File: src/rtl/bus_target_port.sv
// ------------------------------------------------------------------
// bus_target_port: switch-side target for a 256-byte register window
// Rev 1.0
// ------------------------------------------------------------------
`default_nettype none

module bus_target_port #(
  parameter logic [31:0] BASE_ADDR = 32'hF000_0000,
  parameter logic [3:0]  RESP_TAR  = 4'hF
) (
  input  logic        clk,
  input  logic        reset,
  input  logic        selin,
  input  logic [2:0]  cmdin,
  input  logic [31:0] addrdatain,
  input  logic [1:0]  lenin,
  input  logic        ackin,
  output logic [1:0]  reqout,
  output logic [3:0]  reqtar,
  output logic [2:0]  cmdout,
  output logic [1:0]  lenout,
  output logic [31:0] addrdataout,
  output logic        reg_wr_en,
  output logic        reg_rd_en,
  output logic [5:0]  reg_addr,
  output logic [31:0] reg_wdata,
  input  logic [31:0] reg_rdata,
  output logic        busy
);

  localparam logic [2:0]  c_ST_IDLE      = 3'd0;
  localparam logic [2:0]  c_ST_WDATA     = 3'd1;
  localparam logic [2:0]  c_ST_RD_FETCH  = 3'd2;
  localparam logic [2:0]  c_ST_RESP_REQ  = 3'd3;
  localparam logic [2:0]  c_ST_RESP_DATA = 3'd4;

  localparam logic [2:0]  c_CMD_RD       = 3'd1;
  localparam logic [2:0]  c_CMD_WR       = 3'd2;
  localparam logic [2:0]  c_RSP_RDATA    = 3'd4;
  localparam logic [2:0]  c_RSP_WACK     = 3'd5;
  localparam logic [2:0]  c_RSP_ERR      = 3'd7;
  localparam logic [31:0] c_ERR_PAYLOAD  = 32'hDEAD_BEEF;

  logic [2:0]  state_q, state_d;
  logic [5:0]  idx_q;
  logic [4:0]  cnt_q;
  logic [4:0]  beats_q;
  logic [2:0]  resp_cmd_q;
  logic [1:0]  resp_len_q;
  logic [31:0] resp_pay_q;
  logic [4:0]  resp_beats_q;
  logic [31:0] buf_q [16];

  logic        w_hit;
  logic [4:0]  w_beats;
  logic        w_wr_last;
  logic        w_rd_strobe;
  logic        w_fetch_done;
  logic        w_resp_last;
  logic [3:0]  w_cap_idx;

  assign w_hit        = (addrdatain[31:8] == BASE_ADDR[31:8]);
  assign w_wr_last    = (cnt_q == beats_q - 5'd1);
  assign w_rd_strobe  = (cnt_q < beats_q);
  assign w_fetch_done = (cnt_q == beats_q);
  assign w_resp_last  = (cnt_q == resp_beats_q - 5'd1);
  // Capture lags the strobe by one cycle, so slot = count - 1 (16 wraps to 15).
  assign w_cap_idx    = cnt_q[3:0] - 4'd1;

  always_comb begin
    w_beats = 5'd1;
    case (lenin)
      2'd0:    w_beats = 5'd1;
      2'd1:    w_beats = 5'd4;
      2'd2:    w_beats = 5'd8;
      default: w_beats = 5'd16;
    endcase
  end

  always_ff @(posedge clk) begin
    if (!reset) begin
      state_q <= c_ST_IDLE;
    end else begin
      state_q <= state_d;
    end
  end

  always_comb begin
    state_d = state_q;
    case (state_q)
      c_ST_IDLE: begin
        if (selin) begin
          if (w_hit && cmdin == c_CMD_WR)      state_d = c_ST_WDATA;
          else if (w_hit && cmdin == c_CMD_RD) state_d = c_ST_RD_FETCH;
          else                                 state_d = c_ST_RESP_REQ;
        end
      end
      c_ST_WDATA:     if (selin && w_wr_last) state_d = c_ST_RESP_REQ;
      c_ST_RD_FETCH:  if (w_fetch_done)       state_d = c_ST_RESP_REQ;
      c_ST_RESP_REQ:  if (ackin)              state_d = c_ST_RESP_DATA;
      c_ST_RESP_DATA: if (w_resp_last)        state_d = c_ST_IDLE;
      default:                                state_d = c_ST_IDLE;
    endcase
  end

  always_ff @(posedge clk) begin
    if (!reset) begin
      idx_q        <= '0;
      cnt_q        <= '0;
      beats_q      <= '0;
      resp_cmd_q   <= '0;
      resp_len_q   <= '0;
      resp_pay_q   <= '0;
      resp_beats_q <= '0;
    end else begin
      case (state_q)
        c_ST_IDLE: begin
          if (selin) begin
            idx_q   <= addrdatain[7:2];
            beats_q <= w_beats;
            cnt_q   <= '0;
            // The response descriptor is fixed at request time.
            if (w_hit && cmdin == c_CMD_RD) begin
              resp_cmd_q   <= c_RSP_RDATA;
              resp_len_q   <= lenin;
              resp_pay_q   <= '0;
              resp_beats_q <= w_beats;
            end else if (w_hit && cmdin == c_CMD_WR) begin
              resp_cmd_q   <= c_RSP_WACK;
              resp_len_q   <= lenin;
              resp_pay_q   <= addrdatain;
              resp_beats_q <= 5'd1;
            end else begin
              resp_cmd_q   <= c_RSP_ERR;
              resp_len_q   <= 2'd0;
              resp_pay_q   <= c_ERR_PAYLOAD;
              resp_beats_q <= 5'd1;
            end
          end
        end
        c_ST_WDATA: begin
          if (selin) begin
            idx_q <= idx_q + 6'd1;
            cnt_q <= w_wr_last ? 5'd0 : cnt_q + 5'd1;
          end
        end
        c_ST_RD_FETCH: begin
          if (w_rd_strobe) idx_q <= idx_q + 6'd1;
          cnt_q <= w_fetch_done ? 5'd0 : cnt_q + 5'd1;
        end
        c_ST_RESP_DATA: begin
          cnt_q <= w_resp_last ? 5'd0 : cnt_q + 5'd1;
        end
        default: begin
        end
      endcase
    end
  end

  always_ff @(posedge clk) begin
    if (state_q == c_ST_RD_FETCH && cnt_q != 5'd0) begin
      buf_q[w_cap_idx] <= reg_rdata;
    end
  end

  always_comb begin
    reqout      = 2'b00;
    reqtar      = 4'h0;
    cmdout      = 3'd0;
    lenout      = 2'd0;
    addrdataout = 32'h0;
    reg_wr_en   = 1'b0;
    reg_rd_en   = 1'b0;
    reg_addr    = 6'd0;
    reg_wdata   = 32'h0;
    busy        = (state_q != c_ST_IDLE);
    case (state_q)
      c_ST_WDATA: begin
        if (selin) begin
          reg_wr_en = 1'b1;
          reg_addr  = idx_q;
          reg_wdata = addrdatain;
        end
      end
      c_ST_RD_FETCH: begin
        if (w_rd_strobe) begin
          reg_rd_en = 1'b1;
          reg_addr  = idx_q;
        end
      end
      c_ST_RESP_REQ: begin
        reqout = 2'b01;
        reqtar = RESP_TAR;
      end
      c_ST_RESP_DATA: begin
        reqtar      = RESP_TAR;
        cmdout      = resp_cmd_q;
        lenout      = resp_len_q;
        addrdataout = (resp_cmd_q == c_RSP_RDATA) ? buf_q[cnt_q[3:0]] : resp_pay_q;
      end
      default: begin
      end
    endcase
  end

endmodule

`default_nettype wire

File: config.mk
export PLATFORM = asap7
export DESIGN_NAME = bus_target_port
export DESIGN_NICKNAME = d
export VERILOG_FILES = /design/src/rtl/bus_target_port.sv
export SDC_FILE = /design/constraint.sdc
export NUM_CORES = 1
export LEC_CHECK = 0
export BUFFER_PORTS_ARGS = -buffer_cell BUFx3_ASAP7_75t_R
export CAP_MARGIN = 20
export CORE_MARGIN = 1
export CORE_UTILIZATION = 58
export CORNER = TC
export CTS_CLUSTER_DIAMETER = 10
export DETAILED_ROUTE_END_ITERATION = 16
export PLACE_DENSITY_LB_ADDON = 0.12
export RECOVER_POWER = 50
export SETUP_SLACK_MARGIN = 10.0
export SYNTH_ARGS = -nofsm -noshare
export SYNTH_HDL_FRONTEND = slang
export SYNTH_SLANG_ARGS = --single-unit
File: constraint.sdc
# times in ps, capacitances in fF
create_clock -name clk -period 421 [get_ports clk]
set_input_delay 63.15 -clock clk [delete_from_list [all_inputs] [get_ports clk]]
set_output_delay 63.15 -clock clk [all_outputs]
set_load 2 [all_outputs]
# Word-level counts from Yosys, hierarchy flattened
# Memories as Yosys holds them, arrays and structs flattened. A register that Yosys moved wholly into a read port is not among the register bits.
# Cells that the tools add are included.
# totals
reg_bits,61
input_bits,73
word_cells,95
mem_bits_rw,512
n_memories,1
out_inout_bits,84
# op_classes
n_lt_le_gt_ge,1
n_reduce_logical,15
n_eq_ne,20
add_sub_neg,5
n_mux,45
# memory_table
name,depth,width,read_ports,rd_clocked_by_memory_dff,wr,line,text
buf_q,16,32,1,1,1,52,logic [31:0] buf_q [16];
# ops
op,count
32-bit two-way mux,6
5-bit two-way mux,6
6-bit two-way mux,5
24-bit equality test (second input constant),1
5-bit one-hot mux with 4 select lines,1
3-bit two-way mux,6
6-bit one-hot mux with 3 select lines,1
5-bit equality test,3
3-bit one-hot mux with 5 select lines,1
5-bit one-hot mux with 3 select lines,1
2-bit != test (second input constant),7
2-bit two-way mux,6
4-bit two-way mux,3
6-bit one-hot mux with 2 select lines,1
5-bit by 1-bit subtractor with 5-bit output (second input constant),2
3-bit by 2-bit equality test with 1-bit output (second input constant),3
1-bit two-way mux,8
6-bit by 1-bit adder with 6-bit output (second input constant),1
3-bit by 1-bit equality test with 1-bit output (second input constant),2
3-bit equality test (second input constant),2
3-bit nonzero test,2
5-bit by 1-bit adder with 5-bit output (second input constant),1
5-bit less-than comparator,1
5-bit AND reduction,1
12 further kinds,15

# Logic depth before layout (Yosys ltp)
# Gate-level depths: netlist of the first run.
# depth
word_depth,7
ltp_mapped,9
ltp_nobuf,7

# Worst setup path after synthesis of the first run
# No wires, ideal clock.
# synth_timing
path_kind,reg2out
startpoint,register (tool-made name)
endpoint,output addrdataout[20]
t_required_ps,357.8
path_stages_with_launch,10
arrival_ps,282.3
path_slack_ps,75.5
path_buffers,4
cell_sequence,DFFHQNx1 > BUFx2 > BUFx3 > BUFx3 > BUFx2 > NAND2x1 > OA211x2 > OR3x1 > AND3x1 > OA21x2
# synth_rtl
item,line,text
to (decl),22,"output logic [31:0] addrdataout,"

==> reports/results.txt, run 1 <==
The tools report the data arrival at the endpoint of the critical path as 455 ps. The worst setup slack after layout was -97.6 ps; the die span in y was 27.8 um. The logs give 161 sq um for the footprint of the flip-flops and latches and 358 ps for the required time at the endpoint of the critical path. The share of post-route cells with drive strength above 1 is 25.9%.

The clock-pin slew on the worst setup and hold paths is 18 ps, and the top-area cell type share of the netlist area is 41.8%. The total leakage power is 449 nW. The flow ran to the end, but the final reports show violations. The post-route fraction of the period consumed by the critical path is 123%, and the average via count per standard cell is 7.84. The count of endpoints failing hold in the final timing report was 0. The post-synthesis instance area was 385 sq um. The average instance area after synthesis was 0.122 sq um; the count of boundary I/O pins was 157. The final reports fail on negative setup slack.

The clock arrives with 11.3 ps of skew. Maximum level of the CTS H-tree: 1. Power comes to 4.71 mW. The adder and majority cell fraction of the synthesized area is 0.0681%, and the number of distinct standard cells referenced by the synthesized netlist is 33. The xor/xnor cell area share of the yosys netlist is 0.416%.

The floorplan has 95 rows. Setup violations remaining at the end of the flow were counted as 57. The first TritonRoute pass finished after 4 iterations. The run gives 0 as the number of max-cap violations. The finished cells cover 421 sq um. The tools report the reg-to-reg startpoint as state_q[2]$_SDFFE_PN0P_. After synthesis, the largest family of logic cells by area is simple AND/OR/NAND/NOR gates. The number of antenna diodes in the final layout is 0.

The cell with the most instances after synthesis is DFFHQNx1_ASAP7_75t_R. The layout has 3,401 filler cells. Filler-free cell count of the finished design: 3,489. The standard cell core area is 659 sq um. STA classifies the critical path startpoint as a flip-flop.

The total power density per cell area came out at 11,200 nW/um^2. After synthesis, the cell types taking the most area are DFFHQNx1_ASAP7_75t_R 42%, AO21x1_ASAP7_75t_R 12%, NOR2x1_ASAP7_75t_R 11%, OA211x2_ASAP7_75t_R 7.8%, NAND2x1_ASAP7_75t_R 7.3%. Of all nets on the critical path, the largest fanout is 52.

The logs give 30 for the total clock buffers created by CTS and 27,400 for the vias after detailed routing. Among all flip-flop cells after synthesis, the most frequent one is DFFHQNx1_ASAP7_75t_R. The first global-routing pass estimated 12.8 mm of wire. Synthesis produced a netlist whose cell count is 3,161. The count of antenna-violating nets left after detailed routing came out at 0.

The maximum clock path buffer count was 3; the simple-gate portion of the synthesized area was 25.0%. Summing the areas of all compound-gate instances in the mapped netlist gives 23.9% of the synthesized area. TritonCTS built the clock tree. Share of flip-flops with an asynchronous set or reset after synthesis: 0%.

Input and output buffers added on the ports amount to 155. Detailed placement finished with a half-perimeter wire length of 4.69 mm. Worst min-delay path category: input pin to flip-flop.

The number of warnings issued by yosys came out at 1. The worst hold path passes through 2 cells. Based on the critical path, the design can be clocked at up to 1.93 GHz.

The endpoint class of the critical path is an output port. For this run, the register share of the synthesized area comes to 41.8%. From synthesis to final layout, the design area changed by 9.22%. Synthesis inferred 552 register bits.

Measured along the x axis, the die boundary spans 27.8 um. The critical path is of the flip-flop to output port type. Number of placed instances, taps included: 3,344. Sorting the synthesized cells by how often they occur yields 552 x DFFHQNx1_ASAP7_75t_R, 524 x AO21x1_ASAP7_75t_R, 466 x NOR2x1_ASAP7_75t_R.

For the via count of the first global-routing pass, the log shows 24,300. Endpoint of the worst-slack reg-to-reg timing path: buf_q[13][15]$_DFFE_PP_. In the routed design, unresolved DRC markers number 0.

The logs give 58.4% for the initial core utilization and -13 ps for the register-to-register setup slack. The run gives 0.563 as the global placement routability congestion. Measured against its own limit, the worst slew margin works out to 6.28%.

Once placement finished, the instance area stood at 394 sq um. In the final timing run, aggregate negative setup slack is -2578 ps. The length in cells of the worst reg-to-reg path is 8. For the post-synth net total, the log shows 3,234.

Summed over all instances, the cell type with the most area after synthesis is DFFHQNx1_ASAP7_75t_R. Counting I/O delays and the setup requirement, the final critical path takes 519 ps. Global routing used 12.7% of the available tracks. Across the VDD grid, the largest voltage drop is 4.94 mV. Setup repair after global routing could not meet its margin everywhere.

For this run, the post-layout net count is 3,303. After the first detailed-routing iteration, the DRC count stood at 665. The die covers 771 sq um. The tools report the master cell of the clock root buffer as BUFx8_ASAP7_75t_R. In the final layout, the multi-input gates occupy 191 sq um. In this run the worst setup path terminates at addrdataout[19]. Entering global routing, the biggest net connects 74 pins. The total count of max-transition violations in the final report is 0, and the insertion delay of the later-clocked pin in the worst-skew pair is 103 ps.

Counting every sink on the clock net gives 552. At the pin with the least slew margin, the transition time is 300 ps. Dividing the detail-routed wire length by the instance count gives 2.45 um.

Before CTS, the worst setup slack after placement is 24.6 ps. For this run the aggregate overflow at the end of global routing stands at 0. The tools report the total wire length after detailed routing as 8.57 mm.
-- final cells by class --
type / instances / area share, %
repair buffers: 317 / 8.79
multi-input cells: 2042 / 45.3
tie cells: 1 / 0.0104
clock buffers: 46 / 2.79
clock inverters: 7 / 0.146
flip-flops and latches: 552 / 38.3
well taps: 238 / 1.65
inverters: 286 / 3.00
-- kinds of logic (layout without fill, tap and decap cells) --
group | count (synthesis) | in the layout
and+or+nand+nor | 1096 | 1096
xor gates and xnor gates | 10 | 10
other | 1 | 1
DFF | 552 | 552
adders and majority gates | 2 | 2
AOI/OAI and AO/OA | 934 | 934
buffers and inverters | 566 | 656
-- where the power goes --
| group | total [mW] | internal (mW) | switching [mW] |
|---|---|---|---|
| combinational | 1.63 | 0.900 | 0.729 |
| sequential | 1.95 | 1.83 | 0.119 |
| clock | 1.13 | 0.587 | 0.542 |
| total | 4.71 | 3.32 | 1.39 |
-- critical path: stages (launching register included) --
cell	delay [ps]
DFFHQNx2_ASAP7_75t_R	70
INVx2_ASAP7_75t_R	16
BUFx6f_ASAP7_75t_R	27
OA211x2_ASAP7_75t_R	78
OR3x1_ASAP7_75t_R	30
AND3x1_ASAP7_75t_R	17
AO21x1_ASAP7_75t_R	23
AO21x1_ASAP7_75t_R	23
BUFx3_ASAP7_75t_R	21
-- metrics by stage --
step,util [%],hold slack (ps)
6_report,63.8,9.24
5_1_grt,63.8,4.12
4_1_cts,62.9,4.81
3_5_place_dp,59.8,65.2
3_3_place_gp,59.8,65.6
2_1_floorplan,-,64.3
-- cells in the final DEF, fill, tap and decap left out, types with 4 or more instances in the layout --
master and n:
AO21x1_ASAP7_75t_R 523, NOR2x1_ASAP7_75t_R 465, INVx2_ASAP7_75t_R 4, BUFx8_ASAP7_75t_R 4, INVx1_ASAP7_75t_R 280, BUFx16f_ASAP7_75t_R 35, OA21x2_ASAP7_75t_R 122, AND2x2_ASAP7_75t_R 34
NAND2x1_ASAP7_75t_R 318, AND4x1_ASAP7_75t_R 10, BUFx6f_ASAP7_75t_R 33, BUFx4f_ASAP7_75t_R 10, OR3x1_ASAP7_75t_R 126, DFFHQNx1_ASAP7_75t_R 545, OAI21x1_ASAP7_75t_R 21, OR2x2_ASAP7_75t_R 22
OA211x2_ASAP7_75t_R 256, DFFHQNx2_ASAP7_75t_R 6, AO32x1_ASAP7_75t_R 4, XNOR2x2_ASAP7_75t_R 5, OR4x1_ASAP7_75t_R 5, BUFx2_ASAP7_75t_R 59, BUFx12f_ASAP7_75t_R 29, INVx3_ASAP7_75t_R 6
BUFx10_ASAP7_75t_R 8, AND3x1_ASAP7_75t_R 103, XOR2x2_ASAP7_75t_R 5, BUFx3_ASAP7_75t_R 181
-- sequential cells by signal, summed over array words and instances, names as in the netlist, named ones only --
register and count:
resp_pay_q 9, beats_q 4, buf_q 512, state_q 3, cnt_q 5, resp_len_q 2, resp_cmd_q 3, idx_q 6
resp_beats_q 4
-- timing repair --
item                                    CTS  global route
resized for setup                        54            78
hold buffers                             42             0
gates cloned                              9            20
pin swaps                                28            44
setup buffers                            16             5
endpoints found under the setup margin   72            70
endpoints found under the hold margin   525             0
-- metal layers --
layer | GRT usage (%) | vias to the layer above | wire length [um]
M6 | 0 | 0 | 0
M7 | 0 | - | 0
M1 | - | 10600 | -
M2 | 30.5 | 15000 | 3210
M3 | 26.9 | 1644 | 4260
M4 | 2.83 | 129 | 974
M5 | 1.61 | 0 | 128
-- how the worst min path moves through the flow --
stage,start,to,slack [ps]
6_report,reset,resp_len_q[1]$_SDFFE_PN0P_,9
5_1_grt,reset,state_q[2]$_SDFFE_PN0P_,4
4_1_cts,reset,idx_q[5]$_SDFFE_PN0P_,5
3_5_place_dp,buf_q[15][14]$_DFFE_PP_,buf_q[15][14]$_DFFE_PP_,65
3_3_place_gp,buf_q[15][7]$_DFFE_PP_,buf_q[15][7]$_DFFE_PP_,66
2_1_floorplan,buf_q[15][0]$_DFFE_PP_,buf_q[15][0]$_DFFE_PP_,64
Note: power is estimated with default switching activity, not from simulation.
==> run 2, diff against run 1 <==
- SKIP_CTS_REPAIR_TIMING: default -> 1
- TNS_END_PERCENT: default -> 30
==> run 2 against run 1 <==
  * The flow finishes with violations (max-slew violations, negative setup slack)
  * Register-to-register slack better by 4 ps
  * Wire length shrank 2.0%
  * Via count fell by 1.8%
  * Count of clock-buffer cells in the layout did not move
  * First-iteration DRC count is 13% lower
  * Global-route usage decreased by 0.36 points
  * Sequential share of layout area up 0.35 points
  * Clock power hardly changed
==> reports/results.txt, run 2 (synthesized netlist as in run 1, its figures left out) <==
The run finished, with violations left. Violations in the final reports: max-slew violations, negative setup slack (was negative setup slack). The clock-pin slew on the worst setup and hold paths is 19 ps (was 18 ps). The post-route fraction of the period consumed by the critical path was 121% (was 123%). The logs give 58.4% (unchanged) for the initial core utilization and 3,344 (unchanged) for the number of placed instances, taps included. The logs give 1 (unchanged) for the maximum level of the CTS H-tree and 441 nW (was 449 nW) for the total leakage power. The startpoint type of the worst setup path is a flip-flop (unchanged). The total power density per cell area came out at 11,100 nW/um^2 (was 11,200 nW/um^2). Most flop-heavy register: buf_q (unchanged). First-pass detailed-route iteration total: 4 (unchanged).

Most common cell after layout, fill and taps aside: DFFHQNx1_ASAP7_75t_R (unchanged). The logs give 56 (was 57) for the final setup violation count and 4.69 mm (unchanged) for the half-perimeter wire length of the detailed placement result. Utilization after layout: 63.2% (was 63.8%).

The insertion delay of the later-clocked pin in the worst-skew pair is 104 ps (was 103 ps), and the relative slew slack is -1.72% (was 6.28%). TritonCTS built the clock tree. The diode insertion count for antenna repair was 0 (unchanged).

The count of filler cells inserted in the layout was 3,407 (was 3,401); the filler-free cell count of the finished design was 3,464 (was 3,489). The clock skew was 12.2 ps (was 11.3 ps). The tools report the total negative slack as -2634 ps (was -2578 ps). The cell with the largest stage delay on the worst path is DFFHQNx3_ASAP7_75t_R (was OA211x2_ASAP7_75t_R). The tools report the endpoint class of the critical path as an output port (unchanged).

The actual slew at the worst max-slew pin is 326 ps (was 300 ps). The vias after detailed routing came out at 26,900 (was 27,400). The number of remaining DRC errors was 0 (unchanged).

The count of endpoints failing hold in the final timing report was 0 (unchanged). The share of post-route cells with drive strength above 1 is 25.2% (was 25.9%). The die width was 27.8 um (unchanged).

The number of cell rows is 95 (unchanged). The total wire length after detailed routing is 8.40 mm (was 8.57 mm). The run gives 23,800 (was 24,300) as the via count of the first global-routing pass. The maximum clock path buffer count was 3 (unchanged); the count of antenna-violating nets left after detailed routing was 0 (unchanged). The required time at the endpoint of the critical path is 358 ps (about the same). The worst setup slack after layout was -87.6 ps (was -97.6 ps); the count of boundary I/O pins was 157 (unchanged). Top Registers: buf_q: 512 flops, resp_pay_q: 9 flops, idx_q: 6 flops (unchanged). The average via count per standard cell is 7.76 (was 7.84). Setup repair after global routing could not meet its margin everywhere. The worst-path maximum fanout is 11 (was 52).

The global placement routability congestion came out at 0.563 (unchanged). The worst min-delay path category was input pin to flip-flop (unchanged). The biggest cell delay along the critical path was 92 ps (was 78 ps). The number of nets at the end of the flow came out at 3,278 (was 3,303). The maximum achievable frequency came out at 1.97 GHz (was 1.93 GHz). The logs give 30 (unchanged) for the total clock buffers created by CTS and 580 (was 665) for the number of DRC markers after the initial detailed-route iteration. Path type of the worst setup path: flip-flop to output port (unchanged).

The overall routing resource usage was 12.4% (was 12.7%). Most frequent cells in the layout: 548 x DFFHQNx1_ASAP7_75t_R, 523 x AO21x1_ASAP7_75t_R, 465 x NOR2x1_ASAP7_75t_R (was 545 x DFFHQNx1_ASAP7_75t_R, 523 x AO21x1_ASAP7_75t_R, 465 x NOR2x1_ASAP7_75t_R). The routed wirelength normalized by instance count came out at 2.42 um (was 2.45 um).

Quantity of I/O buffers inserted on ports: 155 (unchanged). For the aggregate global routing overflow, the log shows 0 (unchanged). The run gives 12.5 mm (was 12.8 mm) as the wire length of the first global-routing pass.

The die span in y is 27.8 um (unchanged). The run gives 81 (was 74) as the pin count of the biggest net entering global routing. The minimum period implied by the final worst setup slack works out to 509 ps (was 519 ps). The run gives 0 (unchanged) as the number of max-cap violations.

Worst voltage drop across the vdd grid: 5.08 mV (was 4.94 mV). The die area came out at 771 sq um (unchanged). The master cell of the clock root buffer was BUFx8_ASAP7_75t_R (unchanged).

The standard cell core area is 659 sq um (unchanged), and the total count of max-transition violations in the final report is 14 (was 0). The total number of clock tree sinks was 552 (unchanged); the flip-flop count of the largest register after layout was 512 (unchanged). The area added between synthesis and finish is 8.21% (was 9.22%).

Worst path cell trace: BUFx3, BUFx4, OA211x2, OR3x1, AND3x1, OR3x1, OA211x2, BUFx3 (was INVx2, BUFx6f, OA211x2, OR3x1, AND3x1, AO21x1, AO21x1, BUFx3). Data arrival at the endpoint of the critical path: 446 ps (was 455 ps).
[run 2: cell types whose count changed in the layout (fill, tap and decap cells not counted), sizes merged]
| cell | before | now |
|---|---|---|
| BUF | 363 | 338 |
[run 2: final cells by class]
cell class	instances	area (sq um)	share of cell area [%]
clock buffers	46	11.7	2.82
clock inverters	7	0.612	0.147
inverters	286	12.7	3.05
multi-input cells	2042	191	45.8
flip-flops and latches	552	161	38.6
well taps	238	6.94	1.67
tie cells	1	0.0437	0.0105
repair buffers	292	33.0	7.91
[run 2: critical path, delay by kind of cell (launching register included)]
kind / cells / cell delay (ps)
buf+inv: 3 / 86
flops: 1 / 92
simple gates: 3 / 88
compound gates: 2 / 74
[run 2: stage by stage]
| stage | hold WS, ps | power [mW] | instance area (sq um) | setup slack [ps] |
|---|---|---|---|---|
| floorplan | 64.3 | 3.22 | 385 | 75.5 |
| global placement | 65.6 | 3.39 | 394 | 25.2 |
| detailed placement | 65.2 | 3.41 | 394 | 24.6 |
| CTS | -11.9 | 4.49 | 406 | -84.8 |
| global route | 0.954 | 4.76 | 417 | -104 |
| finish | 7.16 | 4.64 | 417 | -87.6 |
[run 2: worst paths after layout]
| kind | startpoint | depth (start not counted) | slack [ps] | end |
|---|---|---|---|---|
| worst max-delay path | flip-flop | 8 | -88 | addrdataout[1] |
| worst min-delay path | addrdatain[2] | 3 | 7 | idx_q[0]$_SDFFE_PN0P_ |
| worst max register to register | state_q[2]$_SDFFE_PN0P_ | 6 | -9 | buf_q[2][14]$_DFFE_PP_ |
| worst min register to register | buf_q[15][7]$_DFFE_PP_ | 2 | 65 | buf_q[15][7]$_DFFE_PP_ |
[run 2: routing by layer]
layer  track usage (%)  vias to the layer above  wire, um
M1                   -                    10500         -
M2                29.6                    14700      3200
M3                26.0                     1565      4100
M4                2.92                      117       969
M5                1.56                        0       133
M6                   0                        0         0
M7                   0                        -         0
[run 2: where the power goes]
part           total [mW]  internal [mW]  switching, mW
Combinational        1.56          0.857          0.706
Clock                1.13          0.587          0.542
Sequential           1.95           1.83          0.123
==> run 3, diff against run 2 <==
- ABC_AREA: default -> 1
- CORE_UTILIZATION: 58 -> 55
- clock period: 421 -> 465 ps (I/O delays scaled with it)
==> run 3 against run 2 <==
  * The run ends with negative setup slack unresolved
  * Core utilization decreased by 3.6 points
  * Area after synthesis decreased by 0.58%
  * Count of clock-buffer cells in the layout decreased by 1
  * Design area decreased by 1.2%
  * Combinational power increased by 11%
  * Die area increased by 4.5%
  * Clock power decreased by 7%
  * Final cell count decreased by 5.2%
  * Critical path depth increased by 1
  * Clock skew about the same
  * Critical path type unchanged
  * Largest power group unchanged
==> reports/results.txt, run 3 <==
The top-area cell type share of the netlist area was 42.0% (was 41.8%). The post-synthesis compound-gate area fraction is 32.1% (was 23.9%), and the simple-gate portion of the synthesized area is 18.7% (was 25.0%). The average via count per standard cell is 8.24 (was 7.76), and the routed wirelength normalized by instance count is 2.83 um (was 2.42 um). The run gives 0 (was 14) as the total count of max-transition violations in the final report. The standard cell core area was 690 sq um (was 659 sq um).

The master cell of the clock root buffer is BUFx8_ASAP7_75t_R (unchanged). The first-pass detailed-route iteration total came out at 4 (unchanged). The total power density per cell area works out to 11,900 nW/um^2 (was 11,100 nW/um^2).

Launch instance of the worst min-delay path: reg_rdata[26] (was addrdatain[2]). Path type of the worst setup path: flip-flop to output port (unchanged). The cell internal power dissipation was 3.43 mW (was 3.27 mW).

The clock skew is 12.2 ps (about the same), and the relative slew slack is 18.0% (was -1.72%). The share of flip-flops with an asynchronous set or reset after synthesis came out at 0% (unchanged). The startpoint type of the worst setup path is a flip-flop (unchanged). The tools report the initial core utilization as 55.5% (was 58.4%). The most flop-heavy register was buf_q (unchanged). The logs give 12.8% (was 12.4%) for the overall routing resource usage and 3,051 (was 3,234) for the post-synth net total. The worst-path maximum fanout works out to 38 (was 11). The average instance area after synthesis works out to 0.129 sq um (was 0.122 sq um). The run gives 217 (was 81) as the pin count of the biggest net entering global routing.

The worst path uses 105% of the clock period. The maximum achievable frequency is 2.05 GHz. The flip-flop count of the largest register after layout came out at 512 (unchanged).

The count of antenna-violating nets left after detailed routing was 0 (unchanged). Cell types occupying the most area after synthesis: DFFHQNx1_ASAP7_75t_R 42%, AO21x1_ASAP7_75t_R 15%, OA21x2_ASAP7_75t_R 12%, NAND2x1_ASAP7_75t_R 11%, BUFx2_ASAP7_75t_R 4.5% (was DFFHQNx1_ASAP7_75t_R 42%, AO21x1_ASAP7_75t_R 12%, NOR2x1_ASAP7_75t_R 11%, OA211x2_ASAP7_75t_R 7.8%, NAND2x1_ASAP7_75t_R 7.3%). For the maximum level of the CTS H-tree, the log shows 1 (unchanged). Most frequent cells in the layout: 648 x AO21x1_ASAP7_75t_R, 548 x DFFHQNx1_ASAP7_75t_R, 496 x NAND2x1_ASAP7_75t_R (was 548 x DFFHQNx1_ASAP7_75t_R, 523 x AO21x1_ASAP7_75t_R, 465 x NOR2x1_ASAP7_75t_R). The final setup violation count is 37 (was 56).

The run gives -491 ps (was -2634 ps) as the total negative slack. Cell with the most instances after synthesis: AO21x1_ASAP7_75t_R (was DFFHQNx1_ASAP7_75t_R). The worst voltage drop across the vdd grid was 5.33 mV (was 5.08 mV). The tools report the global placement routability congestion as 0.558 (was 0.563).

The aggregate global routing overflow was 0 (unchanged); the total leakage power was 421 nW (was 441 nW). The post-layout total power is 4.92 mW (was 4.64 mW). Most numerous cell types in the synthesized netlist: 650 x AO21x1_ASAP7_75t_R, 552 x DFFHQNx1_ASAP7_75t_R, 492 x NAND2x1_ASAP7_75t_R (was 552 x DFFHQNx1_ASAP7_75t_R, 524 x AO21x1_ASAP7_75t_R, 466 x NOR2x1_ASAP7_75t_R). The run finished, with violations left.

The combinational fraction of design power was 35.2% (was 33.7%). The minimum period implied by the final worst setup slack works out to 487 ps. The total clock buffers created by CTS was 31 (was 30); the share of the yosys chip area belonging to registers was 42.0% (was 41.8%). The total of flip-flops plus latches after synthesis works out to 552 (unchanged). Gate count after technology mapping: 2,978 (was 3,161).

The run gives 43.4% (was 42.0%) as the sequential fraction of design power. The tools report the required time at the endpoint of the critical path as 395 ps (was 358 ps). The clock share of power is 21.3% (was 24.3%), and the number of max-cap violations is 0 (unchanged). Violations in the final reports: negative setup slack (was max-slew violations, negative setup slack). The count of endpoints failing hold in the final timing report came out at 0 (unchanged). TritonCTS built the clock tree.

The tools report the switching power total as 1.49 mW (was 1.37 mW). Worst path cell trace: INVx8, BUFx10, AO21x1, AO21x1, AND3x1, OAI21x1, AND2x2, AO21x1, BUFx3 (was BUFx3, BUFx4, OA211x2, OR3x1, AND3x1, OR3x1, OA211x2, BUFx3). For the worst setup slack after layout, the log shows -22.0 ps (was -87.6 ps). The via count of the first global-routing pass was 23,900 (was 23,800); the number of remaining DRC errors was 0 (unchanged). Quantity of I/O buffers inserted on ports: 155 (unchanged). Worst min-delay path category: input pin to flip-flop (unchanged). Share of total power consumed by net switching: 30.4% (was 29.5%).

The die width was 28.4 um (was 27.8 um). The number of distinct standard cells referenced by the synthesized netlist was 29 (was 33). The actual slew at the worst max-slew pin is 262 ps (was 326 ps), and the biggest cell delay along the critical path is 90 ps (was 92 ps).

The number of warnings issued by yosys was 1 (unchanged). Setup repair after global routing could not meet its margin everywhere. Area added between synthesis and finish: 7.52% (was 8.21%). The die span in y is 28.4 um (was 27.8 um). The cell with the largest stage delay on the worst path was DFFHQNx3_ASAP7_75t_R (unchanged). The adder and majority cell fraction of the synthesized area is 0.0343% (was 0.0681%).

The vias after detailed routing is 27,000 (was 26,900). The total wire length after detailed routing was 9.30 mm (was 8.40 mm); the xor/xnor cell area share of the yosys netlist was 0.880% (was 0.416%). The dominant combinational cell family by area after synthesis is compound AO/OA/AOI/OAI gates (was simple AND/OR/NAND/NOR gates). The tools report the maximum clock path buffer count as 3 (unchanged). The reg-to-reg startpoint was state_q[1]$_SDFFE_PN0P_ (was state_q[2]$_SDFFE_PN0P_). The clock-pin slew on the worst setup and hold paths is 19 ps (about the same). The number of DRC markers after the initial detailed-route iteration came out at 559 (was 580).

The data arrival at the endpoint of the critical path is 417 ps (was 446 ps). The half-perimeter wire length of the detailed placement result was 5.15 mm (was 4.69 mm); the count of boundary I/O pins was 157 (unchanged). The logs give 105 ps (was 104 ps) for the insertion delay of the later-clocked pin in the worst-skew pair and 552 (unchanged) for the total number of clock tree sinks. Flip-flop cell with the highest count after synthesis: DFFHQNx1_ASAP7_75t_R (unchanged). The cell type with the highest aggregate area in the netlist was DFFHQNx1_ASAP7_75t_R (unchanged). Diode insertion count for antenna repair: 0 (unchanged).

The die area is 806 sq um (was 771 sq um), and the post-synthesis instance area is 383 sq um (was 385 sq um). The share of post-route cells with drive strength above 1 is 29.4% (was 25.2%). Most common cell after layout, fill and taps aside: AO21x1_ASAP7_75t_R (was DFFHQNx1_ASAP7_75t_R). For the number of nets at the end of the flow, the log shows 3,089 (was 3,278).

The cell repeated most along the worst path is AO21x1_ASAP7_75t_R. The endpoint class of the critical path is an output port (unchanged). Wire length of the first global-routing pass: 13.3 mm (was 12.5 mm). The number of cell rows came out at 97 (was 95). Top Registers: buf_q: 512 flops, resp_pay_q: 9 flops, idx_q: 6 flops (unchanged).
-- run 3: cell types whose count changed after synthesis, moves of 18 or more --
cell,previous run,this run
NOR2x1_ASAP7_75t_R,466,120
INVx1_ASAP7_75t_R,284,58
AO21x1_ASAP7_75t_R,524,650
AOI21x1_ASAP7_75t_R,3,117
AND3x1_ASAP7_75t_R,104,74
OA211x2_ASAP7_75t_R,256,0
OR3x1_ASAP7_75t_R,126,40
OA21x2_ASAP7_75t_R,122,467
NAND2x1_ASAP7_75t_R,320,492
OAI21x1_ASAP7_75t_R,21,39
BUFx3_ASAP7_75t_R,46,7
-- run 3: cell type report --
type / count / area [sq um]
multi-input combinational: 2097 / 198
timing repair inverter: 1 / 0.0875
tap: 243 / 7.09
inverter: 60 / 2.84
clock inverter: 12 / 1.41
tie: 1 / 0.0437
clock buffer: 45 / 11.6
fill: 3485 / 278
timing repair buffer: 272 / 29.5
sequential: 552 / 161
-- run 3: per-layer routing --
metal | GRT usage [%] | wire, um | vias up
M1 | - | - | 10100
M2 | 31.4 | 3560 | 15100
M3 | 26.5 | 4540 | 1625
M4 | 1.98 | 968 | 166
M5 | 2.17 | 230 | 0
M6 | 0 | 0 | 0
M7 | 0 | 0 | -
-- run 3: kinds of logic (layout without fill, tap and decap cells) --
kind of cell | after synthesis | in the layout
AOI/OAI and AO/OA | 1274 | 1274
adders and majority gates | 1 | 1
other | 1 | 1
DFF | 552 | 552
and+or+nand+nor | 801 | 801
buffers and inverters | 328 | 390
xor gates and xnor gates | 21 | 21
-- run 3: through the flow --
| step | instance area (sq um) | instances | setup WS (ps) | hold WS [ps] | utilization [%] |
|---|---|---|---|---|---|
| finish | 412 | 3283 | -22.0 | 1.61 | 59.7 |
| global route | 412 | 3283 | -39.0 | 0.570 | 59.7 |
| CTS | 403 | 3223 | -59.7 | -14.4 | 58.4 |
| detailed placement | 390 | 3166 | 53.0 | 64.3 | 56.5 |
| global placement | 390 | 3166 | 64.4 | 64.3 | 56.5 |
| floorplan | 383 | 2978 | 120 | 63.4 | - |
-- run 3: final timing paths --
check / to / slack [ps] / cells after the start
min: buf_q[6][26]$_DFFE_PP_ / 2 / 2
min reg2reg: buf_q[3][12]$_DFFE_PP_ / 65 / 2
max reg2reg: buf_q[2][20]$_DFFE_PP_ / 0.9 / 9
max: addrdataout[21] / -22 / 9
-- run 3: power by group through the flow --
stage,Combinational (mW),Sequential [mW],Clock (mW)
4_1_cts,1.60,2.14,1.05
3_5_place_dp,1.59,2.19,0
6_report,1.73,2.14,1.05
2_1_floorplan,1.45,2.16,0
5_1_grt,1.81,2.15,1.09
3_3_place_gp,1.58,2.19,0
-- run 3: worst max-delay path: cells and delay by family (launching register included) --
family                 cells  cell delay (ps)
AO/OA/AOI/OAI              4               74
buffers and inverters      3               75
AND/OR/NAND/NOR            2               58
flip-flops                 1               90
